**src/rtl/e203_exu_bjp_rslv.sv**
```systemverilog
// Branch/jump resolve stage: decides front-end redirects for branch-class commits,
// holds the registered flush request until the IFU accepts it, and counts mispredicts.
module e203_exu_bjp_rslv #(
  parameter int PC_W  = 32,
  parameter int CNT_W = 32
) (
  input  logic             clk,
  input  logic             rst_n,

  input  logic             cmt_i_valid,
  output logic             cmt_i_ready,
  input  logic [PC_W-1:0]  cmt_i_pc,
  input  logic [PC_W-1:0]  cmt_i_imm,
  input  logic             cmt_i_rvc,
  input  logic             cmt_i_bjp,
  input  logic             cmt_i_prdt,
  input  logic             cmt_i_rslv,
  input  logic             cmt_i_mret,
  input  logic             cmt_i_dret,
  input  logic             cmt_i_fencei,

  input  logic [PC_W-1:0]  csr_mepc_r,
  input  logic [PC_W-1:0]  csr_dpc_r,

  output logic             flush_o_valid,
  input  logic             flush_o_ready,
  output logic [PC_W-1:0]  flush_o_pc,
  output logic [1:0]       flush_o_cause,

  output logic             cmt_o_done,
  output logic [CNT_W-1:0] mispred_cnt
);

  typedef enum logic [0:0] {
    ST_IDLE  = 1'b0,
    ST_FLUSH = 1'b1
  } state_e;

  localparam logic [1:0] CAUSE_MISPRED = 2'd0;
  localparam logic [1:0] CAUSE_FENCEI  = 2'd1;
  localparam logic [1:0] CAUSE_MRET    = 2'd2;
  localparam logic [1:0] CAUSE_DRET    = 2'd3;

  localparam logic [CNT_W-1:0] CNT_MAX = {CNT_W{1'b1}};
  localparam logic [CNT_W-1:0] CNT_ONE = CNT_W'(1);

  state_e           state_q;
  logic [PC_W-1:0]  pc_q;
  logic [1:0]       cause_q;
  logic             done_q;
  logic [CNT_W-1:0] cnt_q;

  logic             accept_s;
  logic             need_flush_s;
  logic [1:0]       cause_s;
  logic [PC_W-1:0]  nxt_s;
  logic [PC_W-1:0]  tgt_s;
  logic [PC_W-1:0]  redir_s;

  // Handshake-facing outputs come from the state register only, never from inputs.
  assign cmt_i_ready   = (state_q == ST_IDLE);
  assign flush_o_valid = (state_q == ST_FLUSH);
  assign flush_o_pc    = pc_q;
  assign flush_o_cause = cause_q;
  assign cmt_o_done    = done_q;
  assign mispred_cnt   = cnt_q;

  assign accept_s = cmt_i_valid & cmt_i_ready;
  assign nxt_s    = cmt_i_pc + (cmt_i_rvc ? PC_W'(2) : PC_W'(4));
  assign tgt_s    = cmt_i_pc + cmt_i_imm;

  // Fixed-priority redirect decode: dret > mret > fence.i > mispredict.
  always_comb begin
    need_flush_s = 1'b0;
    cause_s      = CAUSE_MISPRED;
    redir_s      = nxt_s;
    if (cmt_i_dret) begin
      need_flush_s = 1'b1;
      cause_s      = CAUSE_DRET;
      redir_s      = csr_dpc_r;
    end else if (cmt_i_mret) begin
      need_flush_s = 1'b1;
      cause_s      = CAUSE_MRET;
      redir_s      = csr_mepc_r;
    end else if (cmt_i_fencei) begin
      need_flush_s = 1'b1;
      cause_s      = CAUSE_FENCEI;
      redir_s      = nxt_s;
    end else if (cmt_i_bjp && (cmt_i_prdt != cmt_i_rslv)) begin
      need_flush_s = 1'b1;
      cause_s      = CAUSE_MISPRED;
      redir_s      = cmt_i_rslv ? tgt_s : nxt_s;
    end else begin
      need_flush_s = 1'b0;
      cause_s      = CAUSE_MISPRED;
      redir_s      = nxt_s;
    end
  end

  // Resolve FSM with registered redirect, retire pulse and saturating mispredict count.
  always_ff @(posedge clk or negedge rst_n) begin
    if (!rst_n) begin
      state_q <= ST_IDLE;
      pc_q    <= {PC_W{1'b0}};
      cause_q <= 2'd0;
      done_q  <= 1'b0;
      cnt_q   <= {CNT_W{1'b0}};
    end else begin
      done_q <= 1'b0;
      case (state_q)
        ST_IDLE: begin
          if (accept_s) begin
            if (need_flush_s) begin
              state_q <= ST_FLUSH;
              pc_q    <= redir_s;
              cause_q <= cause_s;
            end else begin
              done_q  <= 1'b1;
            end
          end
        end
        ST_FLUSH: begin
          if (flush_o_ready) begin
            state_q <= ST_IDLE;
            done_q  <= 1'b1;
            if ((cause_q == CAUSE_MISPRED) && (cnt_q != CNT_MAX)) begin
              cnt_q <= cnt_q + CNT_ONE;
            end
          end
        end
        default: begin
          state_q <= ST_IDLE;
        end
      endcase
    end
  end

endmodule

```
**config.mk**
```make
export PLATFORM = ihp-sg13g2
export DESIGN_NAME = e203_exu_bjp_rslv
export DESIGN_NICKNAME = d
export VERILOG_FILES = /design/src/rtl/e203_exu_bjp_rslv.sv
export SDC_FILE = /design/constraint.sdc
export NUM_CORES = 1
export LEC_CHECK = 0
export BUFFER_PORTS_ARGS = -buffer_cell sg13g2_buf_2
export CORE_UTILIZATION = 54
export CTS_CLUSTER_DIAMETER = 80
export CTS_CLUSTER_SIZE = 7
export DETAILED_ROUTE_END_ITERATION = 8
export PLACE_DENSITY = 0.85
export SLEW_MARGIN = 20
export SYNTH_ARGS = -nofsm -noshare
export SYNTH_HDL_FRONTEND = slang
export SYNTH_SLANG_ARGS = --single-unit
```
**constraint.sdc**
```tcl
create_clock -name clk -period 2.3 [get_ports clk]
set_input_delay 0.345 -clock clk [delete_from_list [all_inputs] [get_ports clk]]
set_output_delay 0.345 -clock clk [all_outputs]
set_load 0.01 [all_outputs]
```
**ihp-sg13g2_excerpts/config.mk**
```make
# From ihp-sg13g2/config.mk (excerpt)
# A value set with ?= is a default, which the design's own settings replace.
export DONT_USE_CELLS += \
sg13g2_lgcp_1 \
sg13g2_sighold \
sg13g2_slgcp_1 \
sg13g2_dfrbp_2
export CORE_MARGIN ?= 17.5
export PLACE_DENSITY ?= 0.65
export MIN_ROUTING_LAYER    ?= Metal2
export MAX_ROUTING_LAYER    ?= Metal5
```
**ihp-sg13g2_excerpts/tech.lef**
```lef
# From ihp-sg13g2/lef/sg13g2_tech.lef (excerpt)
LAYER Metal2
  TYPE ROUTING ;
  DIRECTION VERTICAL ;
  PITCH 0.48 ;
  WIDTH 0.20 ;
END Metal2
LAYER Metal3
  TYPE ROUTING ;
  DIRECTION HORIZONTAL ;
  PITCH 0.42 ;
  WIDTH 0.20 ;
END Metal3
LAYER Metal4
  TYPE ROUTING ;
  DIRECTION VERTICAL ;
  PITCH 0.48 ;
  WIDTH 0.20 ;
END Metal4
LAYER Metal5
  TYPE ROUTING ;
  DIRECTION HORIZONTAL ;
  PITCH 0.42 ;
  WIDTH 0.20 ;
END Metal5
# From ihp-sg13g2/lef/sg13g2_stdcell.lef (excerpt)
SITE CoreSite
  CLASS CORE ;
  SIZE 0.48 BY 3.78 ;
END CoreSite
```
**ihp-sg13g2_excerpts/setRC.tcl**
```tcl
# From ihp-sg13g2/setRC.tcl (excerpt)
# Resistance in kohm and capacitance in pF, per um of wire. Final timing uses extracted values instead.
set_layer_rc -layer Metal2 -resistance 2.53519E-03 -capacitance 1.69121E-04
set_layer_rc -layer Metal3 -resistance 1.54329E-03 -capacitance 1.82832E-04
set_layer_rc -layer Metal4 -resistance 6.31424E-04 -capacitance 1.66454E-04
set_layer_rc -layer Metal5 -resistance 6.84051E-04 -capacitance 8.57431E-05
set_wire_rc -signal -resistance 2.07259E-03 -capacitance 1.73072E-04
set_wire_rc -clock -resistance 2.48603E-03 -capacitance 1.44812E-04
```
**ihp-sg13g2_excerpts/cells.lib**
```liberty
/* Excerpt of the cell library that the flow read, with its values unchanged. Cells: for some kinds
   of gate, the type with the most total area after synthesis (run 1). Some cells of the worst setup
   path after layout (run 1) are included. Delay tables are given for some arcs of that path. Where
   several tables fit an arc's edges, the slowest sets its delay; tables that set no delay on this
   path are left out. Everything else is left out. */
/* ihp-sg13g2/lib/sg13g2_stdcell_typ_1p20V_25C.lib */
library (sg13g2_stdcell_typ_1p20V_25C) {
  delay_model : table_lookup;
  capacitive_load_unit (1,pf);
  leakage_power_unit : "1pW";
  time_unit : "1ns";
  voltage_unit : "1V";
  input_threshold_pct_fall : 50;
  input_threshold_pct_rise : 50;
  nom_temperature : 25;
  nom_voltage : 1.2;
  output_threshold_pct_fall : 50;
  output_threshold_pct_rise : 50;
  slew_lower_threshold_pct_fall : 20;
  slew_lower_threshold_pct_rise : 20;
  slew_upper_threshold_pct_fall : 80;
  slew_upper_threshold_pct_rise : 80;
  operating_conditions (sg13g2_stdcell_typ_1p20V_25C) {
    process : 1;
    temperature : 25;
    voltage : 1.2;
  }
  lu_table_template (TIMING_DELAY_7x7ds1) {
    variable_1 : input_net_transition;
    variable_2 : total_output_net_capacitance;
  }
  cell (sg13g2_a21oi_1) {
    area : 9.072;
    cell_leakage_power : 114.477;
    pin (Y) {
      direction : "output";
      function : "!((A1*A2)+B1)";
    }
    pin (A1) {
      direction : "input";
      capacitance : 0.00301392;
      rise_capacitance : 0.00298592;
      fall_capacitance : 0.00304192;
    }
    pin (A2) {
      direction : "input";
      capacitance : 0.00304949;
      rise_capacitance : 0.00309582;
      fall_capacitance : 0.00300316;
    }
    pin (B1) {
      direction : "input";
      capacitance : 0.00287829;
      rise_capacitance : 0.0029488;
      fall_capacitance : 0.00280779;
    }
  }
  cell (sg13g2_a221oi_1) {
    area : 14.5152;
    pin (Y) {
      direction : "output";
      function : "!((A1*A2)+(B1*B2)+C1)";
      timing () {
        related_pin : "B1";
        timing_sense : negative_unate;
        timing_type : combinational;
        when : "(A1 * !A2 * B2 * !C1)";
        cell_rise (TIMING_DELAY_7x7ds1) {
          index_1 ("0.0186, 0.0966, 0.174, 0.3294, 0.6408, 1.263, 2.5074");
          index_2 ("0.001, 0.0234, 0.039, 0.0648, 0.108, 0.18, 0.3");
          values ( \
            "0.0954356, 0.296232, 0.433787, 0.660945, 1.04095, 1.67418, 2.72955", \
            "0.122105, 0.32595, 0.464102, 0.691878, 1.0722, 1.70558, 2.76193", \
            "0.141586, 0.351917, 0.490416, 0.718543, 1.0994, 1.73289, 2.78956", \
            "0.169938, 0.40228, 0.54362, 0.772564, 1.15366, 1.78748, 2.84372", \
            "0.207464, 0.48954, 0.64349, 0.881386, 1.26593, 1.90095, 2.95675", \
            "0.254606, 0.618826, 0.801697, 1.06937, 1.4767, 2.12261, 3.17955", \
            "0.323366, 0.80188, 1.03714, 1.36095, 1.83484, 2.5348, 3.6255" \
          );
        }
      }
    }
    pin (A1) {
      direction : "input";
      capacitance : 0.00296655;
      rise_capacitance : 0.00294125;
      fall_capacitance : 0.00299185;
    }
    pin (A2) {
      direction : "input";
      capacitance : 0.00300247;
      rise_capacitance : 0.00305076;
      fall_capacitance : 0.00295419;
    }
    pin (B1) {
      direction : "input";
      capacitance : 0.00292453;
      rise_capacitance : 0.00291621;
      fall_capacitance : 0.00293285;
    }
    pin (B2) {
      direction : "input";
      capacitance : 0.00302059;
      rise_capacitance : 0.00308525;
      fall_capacitance : 0.00295594;
    }
    pin (C1) {
      direction : "input";
      capacitance : 0.0028559;
      rise_capacitance : 0.00293337;
      fall_capacitance : 0.00277843;
    }
  }
  cell (sg13g2_dfrbpq_1) {
    area : 48.9888;
    cell_leakage_power : 510.516;
    pin (Q) {
      direction : "output";
      function : "IQ";
    }
    pin (CLK) {
      direction : "input";
      capacitance : 0.00276968;
      rise_capacitance : 0.00296935;
      fall_capacitance : 0.00253673;
    }
    pin (D) {
      direction : "input";
      capacitance : 0.00141962;
      rise_capacitance : 0.00140953;
      fall_capacitance : 0.00142972;
    }
    pin (RESET_B) {
      direction : "input";
      capacitance : 0.00508666;
      rise_capacitance : 0.00509659;
      fall_capacitance : 0.00507838;
    }
    ff (IQ,IQN) {
      clear : "RESET_B'";
      clocked_on : "CLK";
      next_state : "D";
    }
  }
  cell (sg13g2_nand2_1) {
    area : 7.2576;
    cell_leakage_power : 81.2456;
    pin (Y) {
      direction : "output";
      function : "!(A*B)";
    }
    pin (A) {
      direction : "input";
      capacitance : 0.00288593;
      rise_capacitance : 0.00292764;
      fall_capacitance : 0.00284422;
    }
    pin (B) {
      direction : "input";
      capacitance : 0.00297812;
      rise_capacitance : 0.00309603;
      fall_capacitance : 0.0028602;
    }
  }
  cell (sg13g2_nand3_1) {
    area : 9.072;
    pin (Y) {
      direction : "output";
      function : "!(A*B*C)";
      timing () {
        related_pin : "C";
        timing_sense : negative_unate;
        timing_type : combinational;
        cell_fall (TIMING_DELAY_7x7ds1) {
          index_1 ("0.0186, 0.0966, 0.174, 0.3294, 0.6408, 1.263, 2.5074");
          index_2 ("0.001, 0.0234, 0.039, 0.0648, 0.108, 0.18, 0.3");
          values ( \
            "0.0571511, 0.192513, 0.285443, 0.439264, 0.696317, 1.12471, 1.839", \
            "0.0828929, 0.223763, 0.317191, 0.471129, 0.728545, 1.15743, 1.87152", \
            "0.099889, 0.250183, 0.344842, 0.499122, 0.756678, 1.18554, 1.8998", \
            "0.123249, 0.295429, 0.395541, 0.55316, 0.811579, 1.24064, 1.95658", \
            "0.153729, 0.37037, 0.482429, 0.65214, 0.919915, 1.35218, 2.06685", \
            "0.191117, 0.4857, 0.621321, 0.817591, 1.11162, 1.56554, 2.29138", \
            "0.248953, 0.650458, 0.832689, 1.07665, 1.42319, 1.93123, 2.70611" \
          );
        }
      }
    }
    pin (A) {
      direction : "input";
      capacitance : 0.00287977;
      rise_capacitance : 0.00291574;
      fall_capacitance : 0.0028438;
    }
    pin (B) {
      direction : "input";
      capacitance : 0.00300949;
      rise_capacitance : 0.00311491;
      fall_capacitance : 0.00290407;
    }
    pin (C) {
      direction : "input";
      capacitance : 0.00297917;
      rise_capacitance : 0.00310025;
      fall_capacitance : 0.00285809;
    }
  }
  cell (sg13g2_o21ai_1) {
    area : 9.072;
    cell_leakage_power : 126.64;
    pin (Y) {
      direction : "output";
      function : "!((A1+A2)*B1)";
      timing () {
        related_pin : "A2";
        timing_sense : negative_unate;
        timing_type : combinational;
        cell_rise (TIMING_DELAY_7x7ds1) {
          index_1 ("0.0186, 0.0966, 0.174, 0.3294, 0.6408, 1.263, 2.5074");
          index_2 ("0.001, 0.0234, 0.039, 0.0648, 0.108, 0.18, 0.3");
          values ( \
            "0.0584838, 0.216364, 0.323736, 0.501108, 0.797254, 1.29094, 2.11355", \
            "0.0878974, 0.251992, 0.359716, 0.537206, 0.834034, 1.32767, 2.1505", \
            "0.108542, 0.286795, 0.394957, 0.572486, 0.869307, 1.3633, 2.186", \
            "0.138326, 0.351492, 0.466028, 0.646014, 0.942668, 1.43697, 2.25916", \
            "0.182284, 0.454787, 0.590403, 0.787454, 1.09313, 1.58775, 2.4096", \
            "0.246029, 0.602823, 0.773941, 1.01491, 1.36082, 1.8818, 2.7062", \
            "0.341258, 0.812032, 1.03885, 1.34698, 1.78162, 2.39048, 3.28783" \
          );
        }
      }
    }
    pin (A1) {
      direction : "input";
      capacitance : 0.00337155;
      rise_capacitance : 0.00346418;
      fall_capacitance : 0.00327892;
    }
    pin (A2) {
      direction : "input";
      capacitance : 0.0033406;
      rise_capacitance : 0.00352754;
      fall_capacitance : 0.00315366;
    }
    pin (B1) {
      direction : "input";
      capacitance : 0.00320963;
      rise_capacitance : 0.00329962;
      fall_capacitance : 0.00311964;
    }
  }
  cell (sg13g2_xnor2_1) {
    area : 14.5152;
    cell_leakage_power : 194.767;
    pin (Y) {
      direction : "output";
      function : "!(A^B)";
    }
    pin (A) {
      direction : "input";
      capacitance : 0.00562179;
      rise_capacitance : 0.00565498;
      fall_capacitance : 0.0055886;
    }
    pin (B) {
      direction : "input";
      capacitance : 0.00508831;
      rise_capacitance : 0.00510961;
      fall_capacitance : 0.00506701;
    }
  }
}
```
Yosys cells after proc, flatten, opt, wreduce, memory -nomap -nowiden:

Index checks and enable logic that the tools add are counted.

* word-level logic and storage cells: 38
* register bits: 68

* $add $sub $neg: 3
* bitwise logic cells: 2
* reductions and logical operators: 5
* multiplexer cells: 21
* eq/ne operators: 2

Operator list (number)
* two-way mux 32 bit: 5
* adder 32 x 1 -> 32 bit (second input constant): 1
* adder 32 x 3 -> 32 bit: 1
* adder 32 bit: 1
* inequality test 32 bit (second input constant): 1
* two-way mux 1 bit: 11
* AND reduction 3 bit: 2
* two-way mux 2 bit: 2
* one-hot mux 1 bit (2 select lines): 2
* two-way mux 3 bit: 1
* logical AND 1 bit: 2
* zero test 2 bit: 1
* bitwise AND 1 bit: 1
* inequality test 1 bit: 1
* NOT 1 bit: 1

Logic depth before layout (Yosys ltp):

Gate-level depths: netlist (run 1).

* word-level depth: 9
* gate-level depth with buffers: 15

Worst setup path after synthesis (run 1):

No wires, ideal clock.

* path type: input port to flip-flop
* start: input port cmt_i_pc[11]
* end: register pc_q[18] (netlist: flush_o_pc[18])
* required time: 2.162 ns
* setup time: 0.138 ns
* slack: 0.137 ns
* arrival: 2.025 ns
* stages: 15
* cells stage by stage: buf_16 or2_2 a21o_1 a22oi_1 a221oi_1 or3_1 buf_8 o21ai_1 nand3_1 a21oi_2 o21ai_1 a21oi_1 nand2b_2 mux2_1 a221oi_1

* longest elaborated chain between the ends: 6
* elaborated cells on any way between the ends: 7
* those cells by class: add/sub (2); mux (5)

Ends and longest elaborated chain
* from (decl): line 12 `input logic [PC_W-1:0] cmt_i_pc,`
* adder 32 x 3 -> 32 bit or adder 32 bit (tied branches): line 69, 70
* two-way mux 32 bit: line 92 `redir_s = cmt_i_rslv ? tgt_s : nxt_s;`
* two-way mux 32 bit: line 89 `end else if (cmt_i_bjp && (cmt_i_prdt != cmt_i_rslv)) begin`
* two-way mux 32 bit *: line 85 `end else if (cmt_i_fencei) begin`
* two-way mux 32 bit *: line 81 `end else if (cmt_i_mret) begin`
* two-way mux 32 bit *: line 77 `if (cmt_i_dret) begin`
* to (signal assigned): line 104 `pc_q <= {PC_W{1'b0}};`
* to (signal assigned): line 115 `pc_q <= redir_s;`
* to (decl): line 48 `logic [PC_W-1:0] pc_q;`

Mark *: on every way between the ends. The rest lies on a longest branch, timed or not.
A chain may end at the register's enable or synchronous reset.

Worst setup path after layout (run 1):

* start: input port cmt_i_imm[0]
* end: register pc_q[18] (netlist: flush_o_pc[18])

* longest elaborated chain between the ends: 6

Ends and longest elaborated chain
* from (decl): line 13 `input logic [PC_W-1:0] cmt_i_imm,`
* adder 32 bit: line 70 `assign tgt_s = cmt_i_pc + cmt_i_imm;`
* two-way mux 32 bit: line 92
* two-way mux 32 bit: line 89
* two-way mux 32 bit: line 85
* two-way mux 32 bit: line 81
* two-way mux 32 bit: line 77

Every way passes these cells.

Use of the excerpt's cells after synthesis (run 1):

Instances and area
* dfrbpq_1: number 68, area 3331.2 µm²
* xnor2_1: number 55, area 798.3 µm²
* o21ai_1: number 85, area 771.1 µm²
* nand2_1: number 100, area 725.8 µm²
* a21oi_1: number 65, area 589.7 µm²
* nand3_1: number 33, area 299.4 µm²
* a221oi_1: number 14, area 203.2 µm²
* other types (30): number 393, area 4038.2 µm²
* all cells: number 813, area 10756.9 µm²

Worst setup path after layout (run 1), arc by arc:

Extracted parasitics: loads include the wires, and delays are computed at the effective capacitance, not at the whole load.

* path type: input port to flip-flop
* input arrival: 0.3450 ns

Arcs
* buf_2: timing arc A to X, edge in and out fall to fall, wire delay to the input 0.0000 ns, input transition 0.0000 ns, load capacitance 0.0091 pF, cell delay 0.0633 ns, output arrival 0.4083 ns
* a21o_1: timing arc A2 to X, edge in and out fall to fall, wire delay to the input 0.0000 ns, input transition 0.0261 ns, load capacitance 0.0084 pF, cell delay 0.1250 ns, output arrival 0.5333 ns
* a221oi_1: timing arc B2 to Y, edge in and out fall to rise, wire delay to the input 0.0001 ns, input transition 0.0419 ns, load capacitance 0.0136 pF, cell delay 0.2286 ns, output arrival 0.7620 ns
* or4_1: timing arc B to X, edge in and out rise to rise, wire delay to the input 0.0002 ns, input transition 0.2287 ns, load capacitance 0.0062 pF, cell delay 0.1673 ns, output arrival 0.9294 ns
* a221oi_1: timing arc B1 to Y, edge in and out rise to fall, wire delay to the input 0.0001 ns, input transition 0.0418 ns, load capacitance 0.0044 pF, cell delay 0.0700 ns, output arrival 0.9995 ns
* or3_2: timing arc C to X, edge in and out fall to fall, wire delay to the input 0.0000 ns, input transition 0.0914 ns, load capacitance 0.0292 pF, cell delay 0.2304 ns, output arrival 1.2299 ns
* o21ai_1: timing arc A2 to Y, edge in and out fall to rise, wire delay to the input 0.0006 ns, input transition 0.0825 ns, load capacitance 0.0150 pF, cell delay 0.1845 ns, output arrival 1.4150 ns
* nand3_1: timing arc C to Y, edge in and out rise to fall, wire delay to the input 0.0001 ns, input transition 0.1802 ns, load capacitance 0.0084 pF, cell delay 0.1504 ns, output arrival 1.5655 ns
* a21oi_2: timing arc A2 to Y, edge in and out fall to rise, wire delay to the input 0.0001 ns, input transition 0.1001 ns, load capacitance 0.0217 pF, cell delay 0.1427 ns, output arrival 1.7083 ns
* o21ai_1: timing arc A2 to Y, edge in and out rise to fall, wire delay to the input 0.0003 ns, input transition 0.1186 ns, load capacitance 0.0091 pF, cell delay 0.1062 ns, output arrival 1.8148 ns
* a21oi_1: timing arc A2 to Y, edge in and out fall to rise, wire delay to the input 0.0000 ns, input transition 0.0730 ns, load capacitance 0.0029 pF, cell delay 0.0863 ns, output arrival 1.9012 ns
* nand2b_2: timing arc A_N to Y, edge in and out rise to rise, wire delay to the input 0.0000 ns, input transition 0.0551 ns, load capacitance 0.0064 pF, cell delay 0.0944 ns, output arrival 1.9956 ns
* mux2_1: timing arc S to X, edge in and out rise to fall, wire delay to the input 0.0001 ns, input transition 0.0374 ns, load capacitance 0.0040 pF, cell delay 0.1556 ns, output arrival 2.1513 ns
* a221oi_1: timing arc B1 to Y, edge in and out fall to rise, wire delay to the input 0.0000 ns, input transition 0.0380 ns, load capacitance 0.0023 pF, cell delay 0.1140 ns, output arrival 2.2654 ns

* arrival: 2.2654 ns
* required time: 2.4476 ns
* slack: 0.1822 ns

==> results.toml, run 1 <==
[run_status]
outcome = "complete, but fails checks"
violations = "fanout limit"

[floorplan]
core_sq_mm = 0.0191
std_cell_rows = 36
fp.dieH_um = 176
die_w_um = 176
start_util_pct = 56.2
dieArea_sq_mm = 0.0310
io_pins = 208
num_tap_cells = 0

[worst_setup_path]
crit_fanout = 5
r2r-start = "mispred_cnt[2]$_DFFE_PN0P_"
endpoint_kind = "flop"
r2r_setup_slack_ns = 0.29
reg2reg_to = "mispred_cnt[26]$_DFFE_PN0P_"
critPathRequiredTime_ns = 2.45
worst-setup-path-type = "input pin to flop"
crit_path_start_kind = "input pin"
ff2ff_path_depth = 9
setup.worst_path.end = "flush_o_pc[18]$_DFFE_PN0P_"
crit_path_start = "cmt_i_imm[0]"
crit_arrival_ns = 2.27

[sta]
drv_fanout = 1
max_slew.worst_pin.slew_ns = 0.347
relSlewSlack_pct = 86.1
max_freq_mhz = 472
tns_ns = 0
rsz0062_at_grt = "false"
min_period_ns = 2.12
setup_viol = 0
clock_skew_ns = 0.00611
finalHoldViolCount = 0
maxSlewViolCount = 0
finalCritPeriodShare_pct = 92.1

[routing]
vias_per_cell = 5.89
drc_errors = 0
drtIter0Drc = 369
wl_per_cell_um = 24.6
antenna_left = 0
route.vias.total = 6319
drtPass1Iterations = 5
routed_wl_um = 26400

[grt]
grt_max_degree = 17
grt-ovfl-total = 0
grt_usage_pct = 11.3
grt_antenna_before_repair = 0
grt_pass1_wl_um = 40400
grt_pass1_vias = 6332

[clock_tree]
cts_buffers = 17
postCtsHoldBufs = 0
clock_latency_ns = 0.29
ctsLongestPathBuffers = 2
root_buffer = "buf_8"
htree_levels = 4
cts_tree = "built"
cts.clk_slew.worst_paths_ns = 0.03
numClockSinks = 68

[power_and_ir_drop]
pwr-share-clk_pct = 34.9
switching_share_pct = 22.2
intPower_w = 0.00327
leakage_nw = 442
worst_ir_drop_vdd_v = 0.00906
power_density_mw_per_mm2 = 315
p_comb_share_pct = 19.4
seqPwrFrac_pct = 45.6
netSwitchingPower_w = 0.000934

[placement]
portBuffers = 207
gp_congestion = 0.544
hpwl_um = 22200
dp_cells = 1042

[flow_run]
cap_violations = 0

[min_path]
hold_class = "input pin to flop"

[final_layout]
layout_common_cells = "buf_2, nand2_1, buf_1"
num_antenna_cells = 0
layout_commonest_cell = "buf_2"
nNetsFinal = 1201
drive_gt1_share_pct = 22.4
stdcell_count = 1072
syn_to_final_growth_pct = 23.8
fin_util_pct = 69.6

[yosys]
ys_warn_count = 1
synth_area_sq_mm = 0.0108
synth_flop_cell = "dfrbpq_1"
synth_area_leaders = "dfrbpq_1, xnor2_1, o21ai_1, nand2_1, a21oi_1"
synth_cell_types = 37
synth_area_leader_cell = "dfrbpq_1"
synth_area_per_cell_sq_um = 13.2
ys_ff_latch = 68
synthCells = 813
seq_area_frac_synth_pct = 31.0
yosys.area.top_type_share_pct = 31.0
synth_nets = 952
final cells by class:
type / count / area [sq um]
clock buffer: 17 / 749
clock inverter: 12 / 65.3
fill: 999 / 5820
inverter: 32 / 178
multi-input combinational: 645 / 6460
sequential: 68 / 3330
timing repair buffer: 298 / 2540
cells by family after synthesis:
kind of cell	share of synthesized area (%)
multiplexers	1.86
buffers and inverters	9.02
XOR/XNOR	12.4
flip-flops	31.0
AND/OR/NAND/NOR	27.7
AO/OA/AOI/OAI	18.1
repair_timing:
action | 4_1_cts | 5_1_grt
setup buffers | 0 | 1
setup endpoints to repair | 0 | 1
gates resized for setup | 0 | 1
routing by layer:
| metal | up-vias | part of all wire, % | track usage (%) | routed length (um) |
|---|---|---|---|---|
| Metal3 | 133 | 43 | 17.5 | 11400 |
| Metal4 | 2 | 3.1 | 0.175 | 814 |
| Metal5 | - | 0.027 | 0 | 7 |
| Metal2 | 2847 | 54 | 28.8 | 14100 |
| Metal1 | 3337 | - | - | - |
state kept, by name, indices dropped and copies added, names as in the netlist:
signal and count:
flush_o_pc 32, mispred_cnt 32, flush_o_cause 2, cmt_o_done 1, flush_o_valid 1
how the worst min path moves through the flow:
stage	startpoint	endpoint	slack, ns	cells past startpoint
after floorplan	flush_o_pc[16]$_DFFE_PN0P_	flush_o_pc[16]$_DFFE_PN0P_	0.29	2
after global placement	flush_o_pc[26]$_DFFE_PN0P_	flush_o_pc[26]$_DFFE_PN0P_	0.27	2
after detailed placement	flush_o_pc[8]$_DFFE_PN0P_	flush_o_pc[8]$_DFFE_PN0P_	0.27	2
after CTS	flush_o_ready	flush_o_valid$_DFF_PN0_	0.20	2
after global routing	flush_o_ready	flush_o_valid$_DFF_PN0_	0.20	2
final	flush_o_ready	flush_o_valid$_DFF_PN0_	0.20	2
Yosys cell counts, types with 3 or more instances:
cell,count
nor3_1,32
nand2_1,100
xnor2_1,55
buf_1,36
nor2b_1,7
nand3b_1,3
and2_1,16
buf_8,10
and3_1,4
nand4_1,22
nor2_1,73
a22oi_1,17
a21oi_1,65
xor2_1,37
nor4_1,6
buf_2,10
a221oi_1,14
nand3_1,33
or3_1,5
mux2_1,11
inv_1,30
o21ai_1,85
nand2b_1,26
buf_4,11
a21o_1,13
dfrbpq_1,68
or2_1,7
critical path, cell delays in order:
cell,delay (ns)
buf_2,0.06
a21o_1,0.12
a221oi_1,0.23
or4_1,0.17
a221oi_1,0.07
or3_2,0.23
o21ai_1,0.18
nand3_1,0.15
a21oi_2,0.14
o21ai_1,0.11
a21oi_1,0.09
nand2b_2,0.09
mux2_1,0.16
a221oi_1,0.11
through the flow:
| step | cell area (sq um) | total power, W | worst slack [ns] | hold slack [ns] |
|---|---|---|---|---|
| 4_1_cts | 13300 | 0.00421 | 0.200 | 0.197 |
| 5_1_grt | 13300 | 0.00437 | 0.0272 | 0.203 |
| 3_5_place_dp | 12500 | 0.00274 | -0.102 | 0.275 |
| 3_3_place_gp | 12500 | 0.00272 | -0.00481 | 0.271 |
| 2_1_floorplan | 10800 | 0.00239 | 0.137 | 0.287 |
| 6_report | 13300 | 0.00420 | 0.182 | 0.205 |
power by group through the flow:
stage               logic [W]  registers [W]  clock network, W
floorplan            0.000438        0.00196                 0
global placement     0.000795        0.00192                 0
detailed placement   0.000810        0.00193                 0
CTS                  0.000813        0.00192           0.00148
global route         0.000899        0.00194           0.00153
finish               0.000816        0.00192           0.00147
No activity file was read; power rests on OpenSTA's default activity.
==> run 2: changes to the inputs <==
Settings changed: ABC_AREA set to 1, CORE_UTILIZATION 54 to 53.
==> run 2 against run 1 <==
The run ends with DRC, fanout limit, setup timing unresolved; fmax is 45% lower; utilization grew 25 points; die area down 4.3%; critical path type is now flop to flop; sequential share of layout area down 5.6 points; non-clock buffer count is 492 higher; flip-flop and latch count unchanged.
==> results.toml, run 2 <==
[worst_setup_path]
worst-setup-path-type = "flop to flop"
crit_path_start_kind = "flop"
critPathRequiredTime_ns = 2.48
slowest_delay_ns = 0.21
crit_arrival_ns = 4.04
crit_fanout = 4
slowest_stage = "dfrbpq_2"
endpoint_kind = "flop"

[final_layout]
syn_to_final_growth_pct = 72.1
fin_util_pct = 95.0
layout_common_cells = "buf_1, buf_2, inv_1"
stdcell_count = 1631
num_antenna_cells = 0
nNetsFinal = 1760
drive_gt1_share_pct = 25.6
layout_commonest_cell = "buf_1"

[sta]
relSlewSlack_pct = 80.7
max_freq_mhz = 259
min_period_ns = 3.85
drv_fanout = 1
tns_ns = -59.94
clock_skew_ns = 0.0234
finalWorstSetupSlack_ns = -1.55
finalCritPeriodShare_pct = 168
setup_viol = 54
max_slew.worst_pin.slew_ns = 0.483
maxSlewViolCount = 0
rsz0062_at_grt = "true"
finalHoldViolCount = 0

[clock_tree]
ctsLongestPathBuffers = 2
htree_levels = 4
cts_buffers = 17
postCtsHoldBufs = 0
cts_tree = "built"
numClockSinks = 68
clock_latency_ns = 0.36
root_buffer = "buf_4"
cts.clk_slew.worst_paths_ns = 0.04

[grt]
grt_usage_pct = 23.0
grt_antenna_before_repair = 0
grt-ovfl-total = 0
grt_pass1_vias = 10000
grt_pass1_wl_um = 74900
grt_max_degree = 17

[routing]
route.vias.total = 11700
drtPass1Iterations = 9
antenna_left = 0
routed_wl_um = 61400
drtIter0Drc = 2064
vias_per_cell = 7.15
drc_errors = 22
wl_per_cell_um = 37.7

[yosys]
seq_area_frac_synth_pct = 33.4
ys_top_cells_by_count = "nand2_1, inv_1, nor2_1, dfrbpq_1, nand3_1"
synth_cell_types = 29
synth_area_per_cell_sq_um = 11.9
synth_area_leader_cell = "dfrbpq_1"
yosys.area.top_type_share_pct = 33.4
synth_flop_cell = "dfrbpq_1"
synth_area_leaders = "dfrbpq_1, nand2_1, inv_1, xnor2_1, nand3_1"
synth_nets = 977
synth_area_sq_mm = 0.00999
ys_warn_count = 1
synthCells = 838
ys_ff_latch = 68
yosysMostFrequentCell = "nand2_1"

[floorplan]
die_w_um = 172
dieArea_sq_mm = 0.0297
core_sq_mm = 0.0181
num_tap_cells = 0
std_cell_rows = 35
fp.dieH_um = 172
io_pins = 208
start_util_pct = 55.2

[placement]
hpwl_um = 22900
portBuffers = 207
gp_congestion = 0.569
dp_cells = 1209

[run_status]
outcome = "complete, but fails checks"
violations = "DRC, fanout limit, setup timing"

[flow_run]
cap_violations = 0

[power_and_ir_drop]
power_w = 0.00434
worst_ir_drop_vdd_v = 0.00919
leakage_nw = 268
power_density_mw_per_mm2 = 252

[min_path]
hold_class = "input pin to flop"
## run 2: cell count changes after synthesis, moves of 19 or more
cell     change
nand3_1     +27
nand4_1     -20
nand2_1     +49
nor2_2      +19
xor2_1      -28
nor3_1      -25
inv_1      +110
o21ai_1     -38
## run 2: layout make-up
cell class	instances	area, sq um
fillers	290	911
multi-input cells	592	5970
clock inverters	12	65.3
flip-flops and latches	68	3340
inverters	152	884
clock buffers	17	392
repair buffers	790	6540
## run 2: critical path: cells and delay by family (launching register included)
family / cells / cell delay [ns]
xor gates and xnor gates: 1 / 0.21
buffers and inverters: 3 / 0.27
DFF: 1 / 0.21
and+or+nand+nor: 25 / 2.94
## run 2: per-layer routing
layer	track usage (%)	wire length [um]	vias to the layer above
Metal1	-	-	4310
Metal2	53.1	21100	5077
Metal3	31.8	21900	1943
Metal4	10.7	16200	339
Metal5	0.146	2240	-
## run 2: worst paths after layout
| check | slack, ns | to | startpoint | cells after the start |
|---|---|---|---|---|
| setup reg to reg | -1.55 | mispred_cnt[14]$_DFFE_PN0P_ | mispred_cnt[0]$_DFFE_PN0P_ | 29 |
| hold / removal | 0.19 | flush_o_valid$_DFF_PN0_ | flush_o_ready | 2 |
| min in group asynchronous | 0.28 | flush_o_pc[29]$_DFFE_PN0P_ | rst_n | 1 |
| max in group asynchronous | 1.34 | flush_o_pc[26]$_DFFE_PN0P_ | rst_n | 3 |
| setup / recovery | -1.55 | mispred_cnt[14]$_DFFE_PN0P_ | mispred_cnt[0]$_DFFE_PN0P_ | 29 |
| hold reg to reg | 0.30 | flush_o_pc[18]$_DFFE_PN0P_ | flush_o_pc[18]$_DFFE_PN0P_ | 2 |
## run 2: what timing repair did
item                                    4_1_cts  5_1_grt
pin swaps                                    28       82
endpoints found under the setup margin       42       59
setup buffers                               391      131
resized for setup                            45      103
## run 2: cells by family after synthesis
logic type	share of synthesized area, %
AND/OR/NAND/NOR	31.1
buffers and inverters	10.6
AO/OA/AOI/OAI	16.4
flip-flops	33.4
XOR/XNOR	8.57
## run 2: through the flow
stage	hold WS [ns]	cell area, sq um	setup slack (ns)
2_1_floorplan	0.285	10100	-0.745
3_3_place_gp	0.278	13100	-0.835
3_5_place_dp	0.282	13100	-0.961
4_1_cts	0.171	16600	-0.535
5_1_grt	0.178	17200	-1.62
6_report	0.193	17200	-1.55
## run 2: power by group
part	internal [W]	total [W]	switching [W]
Combinational	0.000545	0.00136	0.000820
Sequential	0.00180	0.00191	0.000114
Clock	0.000542	0.00106	0.000517
Total	0.00289	0.00434	0.00145
